### config.mk
export PLATFORM = ihp-sg13g2
export DESIGN_NAME = enemy_ship_mover
export DESIGN_NICKNAME = d
export VERILOG_FILES = /design/src/rtl/enemy_ship_mover.sv
export SDC_FILE = /design/constraint.sdc
export NUM_CORES = 1
export LEC_CHECK = 0
export BUFFER_PORTS_ARGS = -buffer_cell sg13g2_buf_4
export CORE_MARGIN = 20
export CORE_UTILIZATION = 53
export CTS_CLUSTER_SIZE = 5
export DETAILED_ROUTE_END_ITERATION = 10
export PLACE_DENSITY = 0.91
export SYNTH_ARGS = -nofsm -noshare
export SYNTH_HDL_FRONTEND = slang
export SYNTH_SLANG_ARGS = --single-unit
### constraint.sdc
create_clock -name Clk -period 4.45 [get_ports Clk]
set_input_delay 0.445 -clock Clk [delete_from_list [all_inputs] [get_ports Clk]]
set_output_delay 0.445 -clock Clk [all_outputs]
set_load 0.01 [all_outputs]
### src/rtl/enemy_ship_mover.sv
// Per-ship movement and firing engine: integrates scheduler step deltas into a
// clamped position, tracks the ship life cycle and raises req/ack fire requests.
module enemy_ship_mover #(
  parameter int NM          = 20,
  parameter int X_MIN       = 0,
  parameter int X_MAX       = 608,
  parameter int Y_MIN       = 0,
  parameter int Y_MAX       = 448,
  parameter int SHIP_W      = 32,
  parameter int SHIP_H      = 32,
  parameter int EXPL_CYCLES = 16
) (
  input  logic                 Clk,
  input  logic                 Reset,
  input  logic [9:0]           ESchedCtr,
  input  logic [NM-1:0][9:0]   StepX,
  input  logic [NM-1:0][9:0]   StepY,
  input  logic [NM-1:0]        FireSlot,
  input  logic [9:0]           InitialX,
  input  logic [9:0]           InitialY,
  input  logic                 Start,
  input  logic                 Hit,
  input  logic                 FireAck,
  output logic [9:0]           PosX,
  output logic [9:0]           PosY,
  output logic                 Alive,
  output logic                 Exploding,
  output logic                 FireReq,
  output logic [9:0]           FireX,
  output logic [9:0]           FireY
);

  localparam int IW = (NM > 1) ? $clog2(NM) : 1;
  localparam int CW = (EXPL_CYCLES > 1) ? $clog2(EXPL_CYCLES) : 1;

  typedef enum logic [1:0] {ST_DEAD, ST_SPAWN, ST_ACTIVE, ST_EXPLODE} state_e;

  state_e          state_q, state_d;
  logic [9:0]      ctr_s_q, ctr_s_d;
  logic [9:0]      ctr_prev_q, ctr_prev_d;
  logic [9:0]      pos_x_q, pos_x_d, pos_y_q, pos_y_d;
  logic [9:0]      fire_x_q, fire_x_d, fire_y_q, fire_y_d;
  logic            fire_req_q, fire_req_d;
  logic            alive_q, alive_d, expl_q, expl_d;
  logic [CW-1:0]   cnt_q, cnt_d;

  logic            step;
  logic [IW-1:0]   idx;

  // Positions are unsigned screen coordinates, so PosX is zero-extended (it can
  // exceed 511); the delta is sign-extended and the sum kept 12 bits wide.
  function automatic logic [9:0] clamp_add(input logic [9:0] pos,
                                           input logic [9:0] delta,
                                           input int lo, input int hi);
    logic signed [11:0] sum;
    sum = $signed({2'b00, pos}) + $signed({{2{delta[9]}}, delta});
    if (int'(sum) < lo)      return 10'(lo);
    else if (int'(sum) > hi) return 10'(hi);
    else                     return sum[9:0];
  endfunction

  // The counter is sampled first, then compared against its previous sample,
  // so a change before edge N acts at edge N+1.
  assign step = (ctr_s_q != ctr_prev_q) && (ctr_s_q < 10'(NM));
  assign idx  = ctr_s_q[IW-1:0];

  always_comb begin
    // NOTE: every _d gets a default first so no path through the case infers a latch.
    state_d    = state_q;
    ctr_s_d    = ESchedCtr;
    ctr_prev_d = ctr_s_q;
    pos_x_d    = pos_x_q;
    pos_y_d    = pos_y_q;
    fire_x_d   = fire_x_q;
    fire_y_d   = fire_y_q;
    fire_req_d = fire_req_q && !FireAck;
    cnt_d      = cnt_q;

    if (Start) begin
      state_d = ST_SPAWN;
    end else begin
      unique case (state_q)
        ST_DEAD: ;
        ST_SPAWN: begin
          pos_x_d    = InitialX;
          pos_y_d    = InitialY;
          fire_req_d = 1'b0;
          state_d    = ST_ACTIVE;
        end
        ST_ACTIVE: begin
          if (Hit) begin
            state_d    = ST_EXPLODE;
            cnt_d      = CW'(EXPL_CYCLES - 1);
            fire_req_d = 1'b0;
          end else if (step) begin
            pos_x_d = clamp_add(pos_x_q, StepX[idx], X_MIN, X_MAX);
            pos_y_d = clamp_add(pos_y_q, StepY[idx], Y_MIN, Y_MAX);
            // A slot arriving while a request is outstanding is dropped.
            if (FireSlot[idx] && !fire_req_q) begin
              fire_req_d = 1'b1;
              fire_x_d   = pos_x_q + 10'(SHIP_W / 2);
              fire_y_d   = pos_y_q + 10'(SHIP_H);
            end
          end
        end
        ST_EXPLODE: begin
          if (cnt_q == '0) state_d = ST_DEAD;
          else             cnt_d   = cnt_q - 1'b1;
        end
        default: state_d = ST_DEAD;
      endcase
    end

    alive_d = (state_d == ST_ACTIVE);
    expl_d  = (state_d == ST_EXPLODE);
  end

  always_ff @(posedge Clk) begin
    // NOTE: sequential state uses non-blocking assignments only.
    if (Reset) begin
      state_q    <= ST_DEAD;
      ctr_s_q    <= '0;
      ctr_prev_q <= '0;
      pos_x_q    <= '0;
      pos_y_q    <= '0;
      fire_x_q   <= '0;
      fire_y_q   <= '0;
      fire_req_q <= 1'b0;
      alive_q    <= 1'b0;
      expl_q     <= 1'b0;
      cnt_q      <= '0;
    end else begin
      state_q    <= state_d;
      ctr_s_q    <= ctr_s_d;
      ctr_prev_q <= ctr_prev_d;
      pos_x_q    <= pos_x_d;
      pos_y_q    <= pos_y_d;
      fire_x_q   <= fire_x_d;
      fire_y_q   <= fire_y_d;
      fire_req_q <= fire_req_d;
      alive_q    <= alive_d;
      expl_q     <= expl_d;
      cnt_q      <= cnt_d;
    end
  end

  assign PosX      = pos_x_q;
  assign PosY      = pos_y_q;
  assign FireX     = fire_x_q;
  assign FireY     = fire_y_q;
  assign FireReq   = fire_req_q;
  assign Alive     = alive_q;
  assign Exploding = expl_q;

endmodule
==> results of run 1 <==
==> power by group through the flow <==
stage	clock network, mW	registers [mW]	logic, mW
global placement	0	0.885	0.694
floorplan	0	0.877	0.429
global route	0.812	0.881	0.785
finish	0.781	0.880	0.744
CTS	0.786	0.879	0.729
detailed placement	0	0.886	0.723
==> critical path: cells and delay by family, from the launching register on <==
kind            cells  cell delay [ns]
compound gates      4             0.76
xor+xnor            1             0.16
buf+inv             4             1.20
flops               1             0.32
mux                 1             0.35
simple gates        6             0.80
==> flip-flops by register name, indices dropped and copies added (netlist names) <==
register and flops:
Alive 1, Exploding 1, FireReq 1, FireX 10, FireY 10, PosX 10, PosY 10, cnt_q 4
ctr_prev_d 10, ctr_prev_q 10, state_q 2
==> area by class of cell <==
class / count / area, µm² / share of cell area, %
tie: 69 / 501 / 2.17
clock buffer: 17 / 749 / 3.24
clock inverter: 11 / 59.9 / 0.259
inverter: 31 / 174 / 0.754
timing repair buffer: 587 / 7870 / 34.1
sequential: 69 / 3380 / 14.6
multi-input combinational: 708 / 10400 / 44.9
==> metrics by stage <==
step | instance area (µm²) | worst slack (ns)
6_report | 23100 | 0.737
5_1_grt | 23100 | 0.549
4_1_cts | 23100 | 0.853
2_1_floorplan | 15700 | 1.93
3_3_place_gp | 22300 | 1.09
3_5_place_dp | 22300 | 0.894
==> kinds of logic after synthesis <==
kind of cell,Yosys count,share of synthesized area (%)
AO/OA/AOI/OAI,169,11.6
XOR/XNOR,38,3.63
buffers and inverters,124,9.40
flip-flops,69,22.3
multiplexers,157,32.3
other,1,0.0478
AND/OR/NAND/NOR,344,20.7
==> path summary, 6_finish.rpt <==
kind | to | slack, ns | start
min | ctr_prev_d[8]$_SDFF_PP0_ | 0.30 | ESchedCtr[8]
max reg2reg | PosY[1]$_SDFFE_PP0P_ | 0.74 | ctr_prev_d[0]$_SDFF_PP0_
min reg2reg | ctr_prev_q[5]$_SDFF_PP0_ | 0.30 | ctr_prev_d[5]$_SDFF_PP0_
max | PosY[1]$_SDFFE_PP0P_ | 0.74 | ctr_prev_d[0]$_SDFF_PP0_
==> cell usage after synthesis <==
master / instances
sg13g2_nand4_1: 18
sg13g2_nor2b_2: 1
sg13g2_nor4_1: 15
sg13g2_nor2_1: 77
sg13g2_buf_4: 11
sg13g2_nor3_1: 34
sg13g2_nand3b_1: 4
sg13g2_a21o_1: 14
sg13g2_xnor2_1: 21
sg13g2_nor4_2: 1
sg13g2_inv_1: 28
sg13g2_nor2_2: 3
sg13g2_and4_1: 7
sg13g2_mux2_1: 54
sg13g2_buf_8: 15
sg13g2_or4_1: 4
sg13g2_xor2_1: 17
sg13g2_nand3_1: 21
sg13g2_nand2b_2: 1
sg13g2_mux4_1: 103
sg13g2_buf_2: 14
sg13g2_buf_1: 47
sg13g2_nor3_2: 4
sg13g2_a22oi_1: 27
sg13g2_inv_2: 3
sg13g2_o21ai_1: 48
sg13g2_nand2b_1: 12
sg13g2_and2_1: 29
sg13g2_or3_1: 6
sg13g2_buf_16: 6
sg13g2_nor2b_1: 47
sg13g2_or2_1: 8
sg13g2_a221oi_1: 25
sg13g2_and3_1: 9
sg13g2_tiehi: 1
sg13g2_nand2_1: 43
sg13g2_dfrbpq_1: 69
sg13g2_a21oi_1: 55
==> per-layer routing <==
metal | up-vias | track usage [%]
Metal1 | 4666 | -
Metal4 | 22 | 2.40
Metal2 | 4934 | 46.0
Metal5 | - | 0.0943
Metal3 | 745 | 28.9
==> run_results.csv, run 1 <==
group,metric,value,unit
logic_synthesis,post_synth_main_area_contributors,"sg13g2_mux4_1 26%, sg13g2_dfrbpq_1 22%, sg13g2_mux2_1 6.5%, sg13g2_nor2_1 3.7%, sg13g2_a21oi_1 3.3%",
clock_network,holdBufCountCts,0,
placed_design,placedCellCount,1464,
sta,max_fanout_violation_count,1,
detailed_routing,wl_per_cell,42.6,µm
sta,hold_viol_final,0,
sta,hold-worst-slack,0.297,ns
setup_path,setup_crit_start_kind,"flip-flop",
detailed_routing,route.vias.total,10367,
global_routing,grt_max_degree,17,
setup_path,required,4.61,ns
cells_and_area,final_cell_mix,"497 x sg13g2_buf_4, 103 x sg13g2_mux4_1, 89 x sg13g2_buf_1",
clock_network,numCtsBuffers,17,
sta,setup-tns-final,0,ns
power_and_ir_drop,switching_power,562,µW
status,failed_checks,"max-fanout violations",
hold_path,hold_path.class,"primary input to flip-flop",
floorplanning,rows,44,
logic_synthesis,synth-seq-area-share,22.3,%
floorplanning,coreArea,0.0281,mm²
cells_and_area,finish.cell_count_without_fillers,1492,
placed_design,finalWeightedCongestion,0.765,
power_and_ir_drop,comb_power_share,30.9,%
clock_network,master_cell_of_the_clock_root_buffer,"sg13g2_buf_8",
setup_path,timing.reg2reg.worst_path_depth,16,
hold_path,min_delay_path_depth,2,
cells_and_area,antenna_cells_inserted,0,
detailed_routing,detailroute.wirelength.metal4,5.80,mm
detailed_routing,detailedRoute.firstPassIterationCount,5,
placed_design,port_buffers,497,
cells_and_area,finished_core_util,82.2,%
power_and_ir_drop,finalPower,2.40,mW
detailed_routing,metal3_wirelength,27.9,mm
run,drv_cap,0,
global_routing,grt_antenna_before_repair,0,
logic_synthesis,syn-cell-area,0.0152,mm²
logic_synthesis,yosysWarnings,1,
logic_synthesis,synth.ff_latch_count,69,
floorplanning,floorplan.tapcells,0,
power_and_ir_drop,power_report.internal_total,1.84,mW
power_and_ir_drop,clkPwrFrac,32.5,%
clock_network,clkTransAtPathRegs,0.03,ns
power_and_ir_drop,power_switching_share,23.4,%
floorplanning,design.portCount,498,
clock_network,cts.sink_count,69,
clock_network,postCtsSetupRepairBufs,0,
global_routing,grt.total_usage,18.8,%
status,status,"complete, but fails checks",
setup_path,critical_path.endpoint_type,"flip-flop",
logic_synthesis,post-synth-top-area-fraction,25.8,%
sta,total_count_of_max_transition_violations_in_the_final_report,0,
setup_path,max_stage_delay,0.35,ns
sta,final-setup-viol-count,0,
power_and_ir_drop,seq_power_share,36.6,%
setup_path,critical_path.most_common_cell,"sg13g2_buf_1",
detailed_routing,wirelength_metal2,29.7,mm
global_routing,grt-ovfl-total,0,
power_and_ir_drop,ir_drop,1570,µV
floorplanning,dieArea,0.0438,mm²
clock_network,insertion_delay,0.30,ns
detailed_routing,route.top_layer_used,"Metal5",
sta,finalClockSkew,0.0112,ns
cells_and_area,filler_cell_count,998,
power_and_ir_drop,power_density,104,mW/mm²
setup_path,timing.critical_path.slowest_stage_cell,"sg13g2_buf_1",
sta,slew_headroom,81.7,%
sta,setup_repair_after_global_routing_missed_its_margin,"no",
cells_and_area,layout_commonest_cell,"sg13g2_buf_4",
detailed_routing,dr.first_iter.drc_count,933,
floorplanning,floorplan.die.height,209,µm
placed_design,dp.final_hpwl,55.7,mm
clock_network,tritoncts,"built",
logic_synthesis,post_synth_inst_count,902,
power_and_ir_drop,power_leakage,560,nW
setup_path,criticalPathCategory,"flip-flop to flip-flop",
cells_and_area,area_growth_synth_to_finish,52.1,%
logic_synthesis,post_synth_num_cell_types,38,
logic_synthesis,post_synth.cell_area_avg,16.8,µm²
floorplanning,effective_utilization_at_floorplan,54.0,%
setup_path,timing.critical_path.cells,"buf_1, buf_1, buf_1, buf_1, mux4_1, a221oi_1, nor2_2, xnor2_1, nand3_1, a21oi_1, nor3_2, o21ai_1, or2_1, and4_1, a221oi_1, nor3_1",
sta,min_period,3.71,ns
sta,worstMarginPinSlew,0.458,ns
cells_and_area,finish.net_count,1938,
floorplanning,dieWidth,209,µm
setup_path,critPathArrivalTime,3.88,ns
detailed_routing,drc_errors,0,
logic_synthesis,synth_area_leader_cell,"sg13g2_mux4_1",
clock_network,htree_levels,4,
clock_network,postCtsResizedCells,0,
setup_path,cp_max_fo,8,
sta,crit_share_post_route,83.4,%
cells_and_area,post_route_cells_drive_above_1_share,35.4,%
clock_network,deepest_clock_path_buffer_count,2,
global_routing,grt_pass1_vias,10208,
global_routing,wire_length_of_the_first_global_routing_pass,89.5,mm
detailed_routing,detail-route-antenna-nets,0,
detailed_routing,detail_route.wirelength,63.6,mm
detailed_routing,via_per_inst,6.95,
sta,fmax,269,MHz
Power figures use the tool's default switching activity.
==> run 2: changes to the inputs <==
CORE_UTILIZATION = 45   (was 53)
PLACE_DENSITY = 0.82   (was 0.91)
clock period = 3.1 ns   (was 4.45 ns; I/O delays follow)
==> run 2 against run 1 <==
Net effect: wire length down 5.4%; global-route usage down 3.3 points; the flow still finishes with violations (max-fanout violations); critical endpoint is now PosY[4]$_SDFFE_PP0P_; via count down 7.4%; critical path type unchanged; largest cell class unchanged.
==> run_results.csv, run 2 (synthesis gave the netlist of run 1 again) <==
group,metric,value,unit
clock_network,tritoncts,"built",
sta,total_count_of_max_transition_violations_in_the_final_report,0,
setup_path,timing.rr.end,"PosY[4]$_SDFFE_PP0P_",
power_and_ir_drop,power_leakage,798,nW
setup_path,timing.reg2reg.worst_path_depth,15,
floorplanning,dieWidth,224,µm
floorplanning,dieArea,0.0500,mm²
hold_path,hold_path.class,"primary input to flip-flop",
detailed_routing,detailedRoute.firstPassIterationCount,4,
floorplanning,floorplan.tapcells,0,
setup_path,critPathCapture,"PosY[4]$_SDFFE_PP0P_",
detailed_routing,wl_per_cell,39.6,µm
detailed_routing,dr.first_iter.drc_count,605,
setup_path,critical_path.most_common_cell,"sg13g2_o21ai_1",
clock_network,insertion_delay,0.30,ns
placed_design,port_buffers,497,
placed_design,detailed_place.area,0.0226,mm²
setup_path,cp_max_fo,7,
setup_path,required,3.26,ns
cells_and_area,layout_commonest_cell,"sg13g2_buf_4",
status,failed_checks,"max-fanout violations",
global_routing,grt-ovfl-total,0,
cells_and_area,antenna_cells_inserted,0,
sta,slew_headroom,81.8,%
power_and_ir_drop,ir_drop,5960,µV
cells_and_area,final_cell_mix,"501 x sg13g2_buf_4, 103 x sg13g2_mux4_1, 81 x sg13g2_buf_1",
clock_network,numCtsBuffers,17,
floorplanning,rows,47,
cells_and_area,filler_cell_count,1455,
floorplanning,effective_utilization_at_floorplan,46.6,%
global_routing,grt_max_degree,17,
detailed_routing,route.vias.total,9602,
sta,max_fanout_violation_count,1,
setup_path,setup_crit_start_kind,"flip-flop",
floorplanning,coreArea,0.0326,mm²
sta,fmax,343,MHz
power_and_ir_drop,clkPwrFrac,32.4,%
run,drv_cap,0,
power_and_ir_drop,power_switching_share,22.7,%
power_and_ir_drop,power_report.internal_total,2.66,mW
setup_path,critical_path.endpoint_type,"flip-flop",
clock_network,cts.sink_count,69,
setup_path,worst-path-stages,15,
sta,setup_repair_after_global_routing_missed_its_margin,"no",
setup_path,criticalPathCategory,"flip-flop to flip-flop",
sta,min_period,2.92,ns
placed_design,finalWeightedCongestion,0.760,
sta,final-setup-viol-count,0,
power_and_ir_drop,seq_power_share,36.7,%
power_and_ir_drop,switching_power,780,µW
detailed_routing,detail-route-antenna-nets,0,
placed_design,dp.final_hpwl,53.7,mm
detailed_routing,via_per_inst,6.33,
setup_path,timing.critical_path.max_delay_family,"compound AO/OA/AOI/OAI gates",
cells_and_area,area_growth_synth_to_finish,54.8,%
global_routing,wire_length_of_the_first_global_routing_pass,84.6,mm
setup_path,timing.critical_path.slowest_stage_cell,"sg13g2_mux4_1",
sta,finalClockSkew,0.00988,ns
setup_path,max_stage_delay,0.28,ns
clock_network,htree_levels,4,
clock_network,deepest_clock_path_buffer_count,2,
clock_network,clkTransAtPathRegs,0.03,ns
floorplanning,design.portCount,498,
global_routing,grt.total_usage,15.5,%
sta,hold_viol_final,0,
cells_and_area,finished_core_util,72.2,%
global_routing,grt_pass1_vias,9984,
detailed_routing,drc_errors,0,
setup_path,critPathBufInv,2,
setup_path,first_element_of_the_critical_path,"ctr_prev_d[0]$_SDFF_PP0_",
sta,crit_share_post_route,94.1,%
status,status,"complete, but fails checks",
floorplanning,floorplan.die.height,224,µm
power_and_ir_drop,comb_power_share,30.9,%
cells_and_area,post_route_cells_drive_above_1_share,37.4,%
sta,worstMarginPinSlew,0.457,ns
setup_path,beginning_of_the_worst_register_to_register_path,"ctr_prev_d[0]$_SDFF_PP0_",
setup_path,timing.critical_path.cells,"buf_2, buf_2, mux4_1, mux2_1, a21o_1, a221oi_1, or2_1, a21o_1, a21oi_1, o21ai_1, o21ai_1, o21ai_1, and4_1, a221oi_1, nor3_1",
global_routing,grt_antenna_before_repair,0,
sta,setup-tns-final,0,ns
setup_path,timing.reg2reg.setup_slack,0.18,ns
clock_network,master_cell_of_the_clock_root_buffer,"sg13g2_buf_8",
cells_and_area,finish.net_count,1963,
power_and_ir_drop,power_density,146,mW/mm²
setup_path,critPathArrivalTime,3.08,ns
cells_and_area,post-route-cell-area,0.0235,mm²
detailed_routing,detail_route.wirelength,60.1,mm
clock_network,holdBufCountCts,0,
## run 2: cell types whose count changed in the layout (fill, tap and decap cells not counted), sizes merged
cell  before  now
buf      604  629
## run 2: layout make-up
| cell class | count | area, µm² | share of cell area, % |
|---|---|---|---|
| clock inverters | 11 | 59.9 | 0.255 |
| clock buffers | 17 | 749 | 3.19 |
| tie cells | 69 | 501 | 2.13 |
| inverters | 31 | 174 | 0.741 |
| flip-flops and latches | 69 | 3390 | 14.4 |
| repair buffers | 612 | 8250 | 35.1 |
| multi-input cells | 708 | 10400 | 44.2 |
## run 2: worst reg2reg max path, delay by kind of cell, from the launching register on
family	cells	stage delay, ns
mux	2	0.45
buf+inv	2	0.40
flops	1	0.22
simple gates	3	0.50
compound gates	8	1.21
## run 2: power groups by stage
stage               clock (mW)  combinational (mW)  sequential [mW]
floorplan                    0               0.616             1.26
global placement             0                1.02             1.27
detailed placement           0                1.04             1.27
CTS                       1.13                1.04             1.26
global route              1.16                1.13             1.27
finish                    1.12                1.06             1.26
## run 2: timing repair
item | CTS | global route
setup buffers | 0 | 7
setup endpoints to repair | 0 | 12
resized for setup | 0 | 10
## run 2: worst min path at each step
stage                             startpoint                       end  cells after the start
CTS                             ESchedCtr[5]  ctr_prev_d[5]$_SDFF_PP0_                      2
detailed placement  ctr_prev_d[5]$_SDFF_PP0_  ctr_prev_q[5]$_SDFF_PP0_                      1
finish                          ESchedCtr[9]  ctr_prev_d[9]$_SDFF_PP0_                      2
global placement    ctr_prev_d[5]$_SDFF_PP0_  ctr_prev_q[5]$_SDFF_PP0_                      1
global route                    ESchedCtr[9]  ctr_prev_d[9]$_SDFF_PP0_                      2
floorplan              cnt_q[2]$_SDFFE_PP0P_     cnt_q[2]$_SDFFE_PP0P_                      2
## run 2: metrics by stage
stage / std cells / power, mW / hold slack [ns] / worst slack (ns)
6_report: 1517 / 3.44 / 0.158 / 0.183
5_1_grt: 1517 / 3.56 / 0.128 / 0.00362
4_1_cts: 1510 / 3.43 / 0.135 / 0.143
3_5_place_dp: 1482 / 2.31 / 0.289 / 0.143
3_3_place_gp: 1482 / 2.29 / 0.288 / 0.254
2_1_floorplan: 970 / 1.87 / 0.276 / 0.644
## run 2: routing by layer
metal	global-route usage, %	vias up	routed length, µm
Metal2	36.4	4542	29300
Metal5	0.295	-	318
Metal3	25.6	347	28100
Metal4	1.04	10	2440
Metal1	-	4703	-
==> run 3: changes to the inputs <==
CORE_ASPECT_RATIO = 0.75   (was not set)
==> run 3 against run 2 <==
Net effect: the run still ends with max-fanout violations unresolved; die area up 0.31%; total power up 0.67%; first-iteration DRC count increased by 7.1%; flip-flop and latch count did not move; largest power group unchanged; highest routed layer unchanged.
==> run_results.csv, run 3 (synthesis gave the netlist of run 1 again) <==
group,metric,value,unit
status,status,"complete, but fails checks",
status,failed_checks,"max-fanout violations",
sta,total_count_of_max_transition_violations_in_the_final_report,0,
cells_and_area,antenna_cells_inserted,0,
floorplanning,floorplan.tapcells,0,
cells_and_area,area_growth_synth_to_finish,54.8,%
hold_path,hold_path.class,"primary input to flip-flop",
detailed_routing,wl_per_cell,40.3,µm
sta,slew_headroom,85.3,%
setup_path,timing.reg2reg.worst_path_depth,19,
placed_design,finalWeightedCongestion,0.743,
placed_design,detailed_place.area,0.0226,mm²
detailed_routing,metal3_wirelength,28.7,mm
cells_and_area,post-route-cell-area,0.0235,mm²
floorplanning,rows,41,
cells_and_area,final_cell_mix,"499 x sg13g2_buf_4, 103 x sg13g2_mux4_1, 96 x sg13g2_buf_1",
global_routing,wire_length_of_the_first_global_routing_pass,86.3,mm
sta,final-setup-viol-count,0,
setup_path,timing.rr.end,"PosX[2]$_SDFFE_PP0P_",
setup_path,critPathArrivalTime,3.11,ns
clock_network,htree_levels,4,
global_routing,grt_pass1_vias,10056,
clock_network,numCtsBuffers,17,
sta,setup_slack,0.149,ns
sta,crit_share_post_route,95.2,%
power_and_ir_drop,power_report.internal_total,2.66,mW
power_and_ir_drop,ir_drop,6100,µV
setup_path,cp_max_fo,7,
cells_and_area,filler_cell_count,1479,
cells_and_area,finished_core_util,71.7,%
power_and_ir_drop,seq_power_share,36.4,%
sta,worstMarginPinSlew,0.368,ns
placed_design,port_buffers,497,
power_and_ir_drop,switching_power,803,µW
floorplanning,dieWidth,252,µm
setup_path,criticalPathCategory,"flip-flop to flip-flop",
clock_network,insertion_delay,0.29,ns
clock_network,cts.sink_count,69,
hold_path,worst_hold_startpoint,"ESchedCtr[6]",
power_and_ir_drop,clkPwrFrac,32.3,%
sta,finalClockSkew,0.00473,ns
sta,fmax,339,MHz
setup_path,beginning_of_the_worst_register_to_register_path,"ctr_prev_d[1]$_SDFF_PP0_",
floorplanning,floorplan.die.height,199,µm
cells_and_area,layout_commonest_cell,"sg13g2_buf_4",
sta,setup-tns-final,0,ns
global_routing,grt_max_degree,17,
detailed_routing,drc_errors,0,
clock_network,clkTransAtPathRegs,0.03,ns
power_and_ir_drop,power_density,147,mW/mm²
detailed_routing,detail_route.wirelength,61.6,mm
detailed_routing,detailroute.wirelength.metal4,2.66,mm
hold_path,worst_hold_path.endpoint,"ctr_prev_d[6]$_SDFF_PP0_",
detailed_routing,wirelength_metal2,29.6,mm
clock_network,deepest_clock_path_buffer_count,2,
setup_path,required,3.26,ns
cells_and_area,area.sequential,0.00338,mm²
power_and_ir_drop,power_leakage,809,nW
power_and_ir_drop,comb_power_share,31.3,%
setup_path,setup_crit_start_kind,"flip-flop",
placed_design,dp.final_hpwl,55.1,mm
detailed_routing,dr.first_iter.drc_count,648,
cells_and_area,finish.net_count,1974,
detailed_routing,detail-route-antenna-nets,0,
detailed_routing,detailedRoute.firstPassIterationCount,4,
floorplanning,dieArea,0.0502,mm²
global_routing,grt-ovfl-total,0,
placed_design,post-place-ws,0.108,ns
global_routing,grt.total_usage,16.0,%
detailed_routing,route.vias.total,9617,
sta,max_fanout_violation_count,1,
run,drv_cap,0,
floorplanning,effective_utilization_at_floorplan,46.3,%
power_and_ir_drop,power_switching_share,23.2,%
floorplanning,coreArea,0.0328,mm²
setup_path,timing.reg2reg.setup_slack,0.15,ns
floorplanning,design.portCount,498,
cells_and_area,post_route_cells_drive_above_1_share,36.6,%
sta,min_period,2.95,ns
hold_path,min_delay_path_depth,2,
clock_network,master_cell_of_the_clock_root_buffer,"sg13g2_buf_8",
cells_and_area,multi_input_area,0.0104,mm²
setup_path,critical_path.endpoint_type,"flip-flop",
global_routing,grt_antenna_before_repair,0,
detailed_routing,via_per_inst,6.29,
clock_network,tritoncts,"built",
clock_network,holdBufCountCts,0,
sta,hold_viol_final,0,
## run 3: cell types whose count changed in the layout (fill, tap and decap cells not counted), sizes merged
| cell | delta |
|---|---|
| buf | +11 |
## run 3: worst max path at each step
stage               slack [ns]                     start                   end
CTS                       0.09  ctr_prev_d[1]$_SDFF_PP0_  PosX[2]$_SDFFE_PP0P_
global placement          0.20  ctr_prev_d[2]$_SDFF_PP0_  PosY[5]$_SDFFE_PP0P_
finish                    0.15  ctr_prev_d[1]$_SDFF_PP0_  PosX[2]$_SDFFE_PP0P_
detailed placement        0.11  ctr_prev_d[1]$_SDFF_PP0_  PosX[4]$_SDFFE_PP0P_
floorplan                 0.64  ctr_prev_d[0]$_SDFF_PP0_  PosX[2]$_SDFFE_PP0P_
global route             -0.01  ctr_prev_d[1]$_SDFF_PP0_  PosX[2]$_SDFFE_PP0P_
## run 3: area by class of cell
| cell class | instances | share of cell area (%) |
|---|---|---|
| multi-input combinational | 708 | 44.1 |
| clock inverter | 11 | 0.255 |
| inverter | 31 | 0.741 |
| tie | 69 | 2.13 |
| sequential | 69 | 14.4 |
| timing repair buffer | 623 | 35.2 |
| clock buffer | 17 | 3.19 |
## run 3: power groups by stage
stage	clock (mW)	sequential (mW)	combinational (mW)
6_report	1.12	1.26	1.08
5_1_grt	1.17	1.26	1.15
4_1_cts	1.13	1.26	1.05
3_5_place_dp	0	1.27	1.05
3_3_place_gp	0	1.27	1.03
2_1_floorplan	0	1.26	0.616
## run 3: timing repair
action                                  CTS  global route
setup buffers                             0            15
endpoints found under the setup margin    0            14
gates resized for setup                   0            10
## run 3: worst max-delay path, stage by stage, from the launching register on
cell             delay [ns]
sg13g2_dfrbpq_2        0.22
sg13g2_buf_1           0.19
sg13g2_buf_2           0.19
sg13g2_buf_1           0.18
sg13g2_mux4_1          0.13
sg13g2_mux2_1          0.11
sg13g2_a221oi_1        0.09
sg13g2_buf_2           0.14
sg13g2_nor3_2          0.17
sg13g2_nor2_1          0.07
sg13g2_a22oi_1         0.09
sg13g2_o21ai_1         0.13
sg13g2_or4_1           0.24
sg13g2_buf_1           0.13
sg13g2_a22oi_1         0.12
sg13g2_nand2b_2        0.11
sg13g2_o21ai_1         0.13
sg13g2_buf_2           0.14
sg13g2_nand4_1         0.11
sg13g2_a221oi_1        0.13
## run 3: through the flow
step           hold slack [ns]  total power [mW]  instances
5_1_grt                  0.140              3.58       1528
4_1_cts                  0.141              3.44       1513
6_report                 0.166              3.47       1528
2_1_floorplan            0.276              1.87        970
3_3_place_gp             0.289              2.30       1485
3_5_place_dp             0.293              2.32       1485
## run 3: layer usage
| layer | share of wire, % | track usage, % | vias to the layer above |
|---|---|---|---|
| Metal2 | 48 | 36.9 | 4520 |
| Metal3 | 47 | 26.5 | 351 |
| Metal5 | 1.1 | 0.632 | - |
| Metal1 | - | - | 4728 |
| Metal4 | 4.3 | 1.06 | 18 |
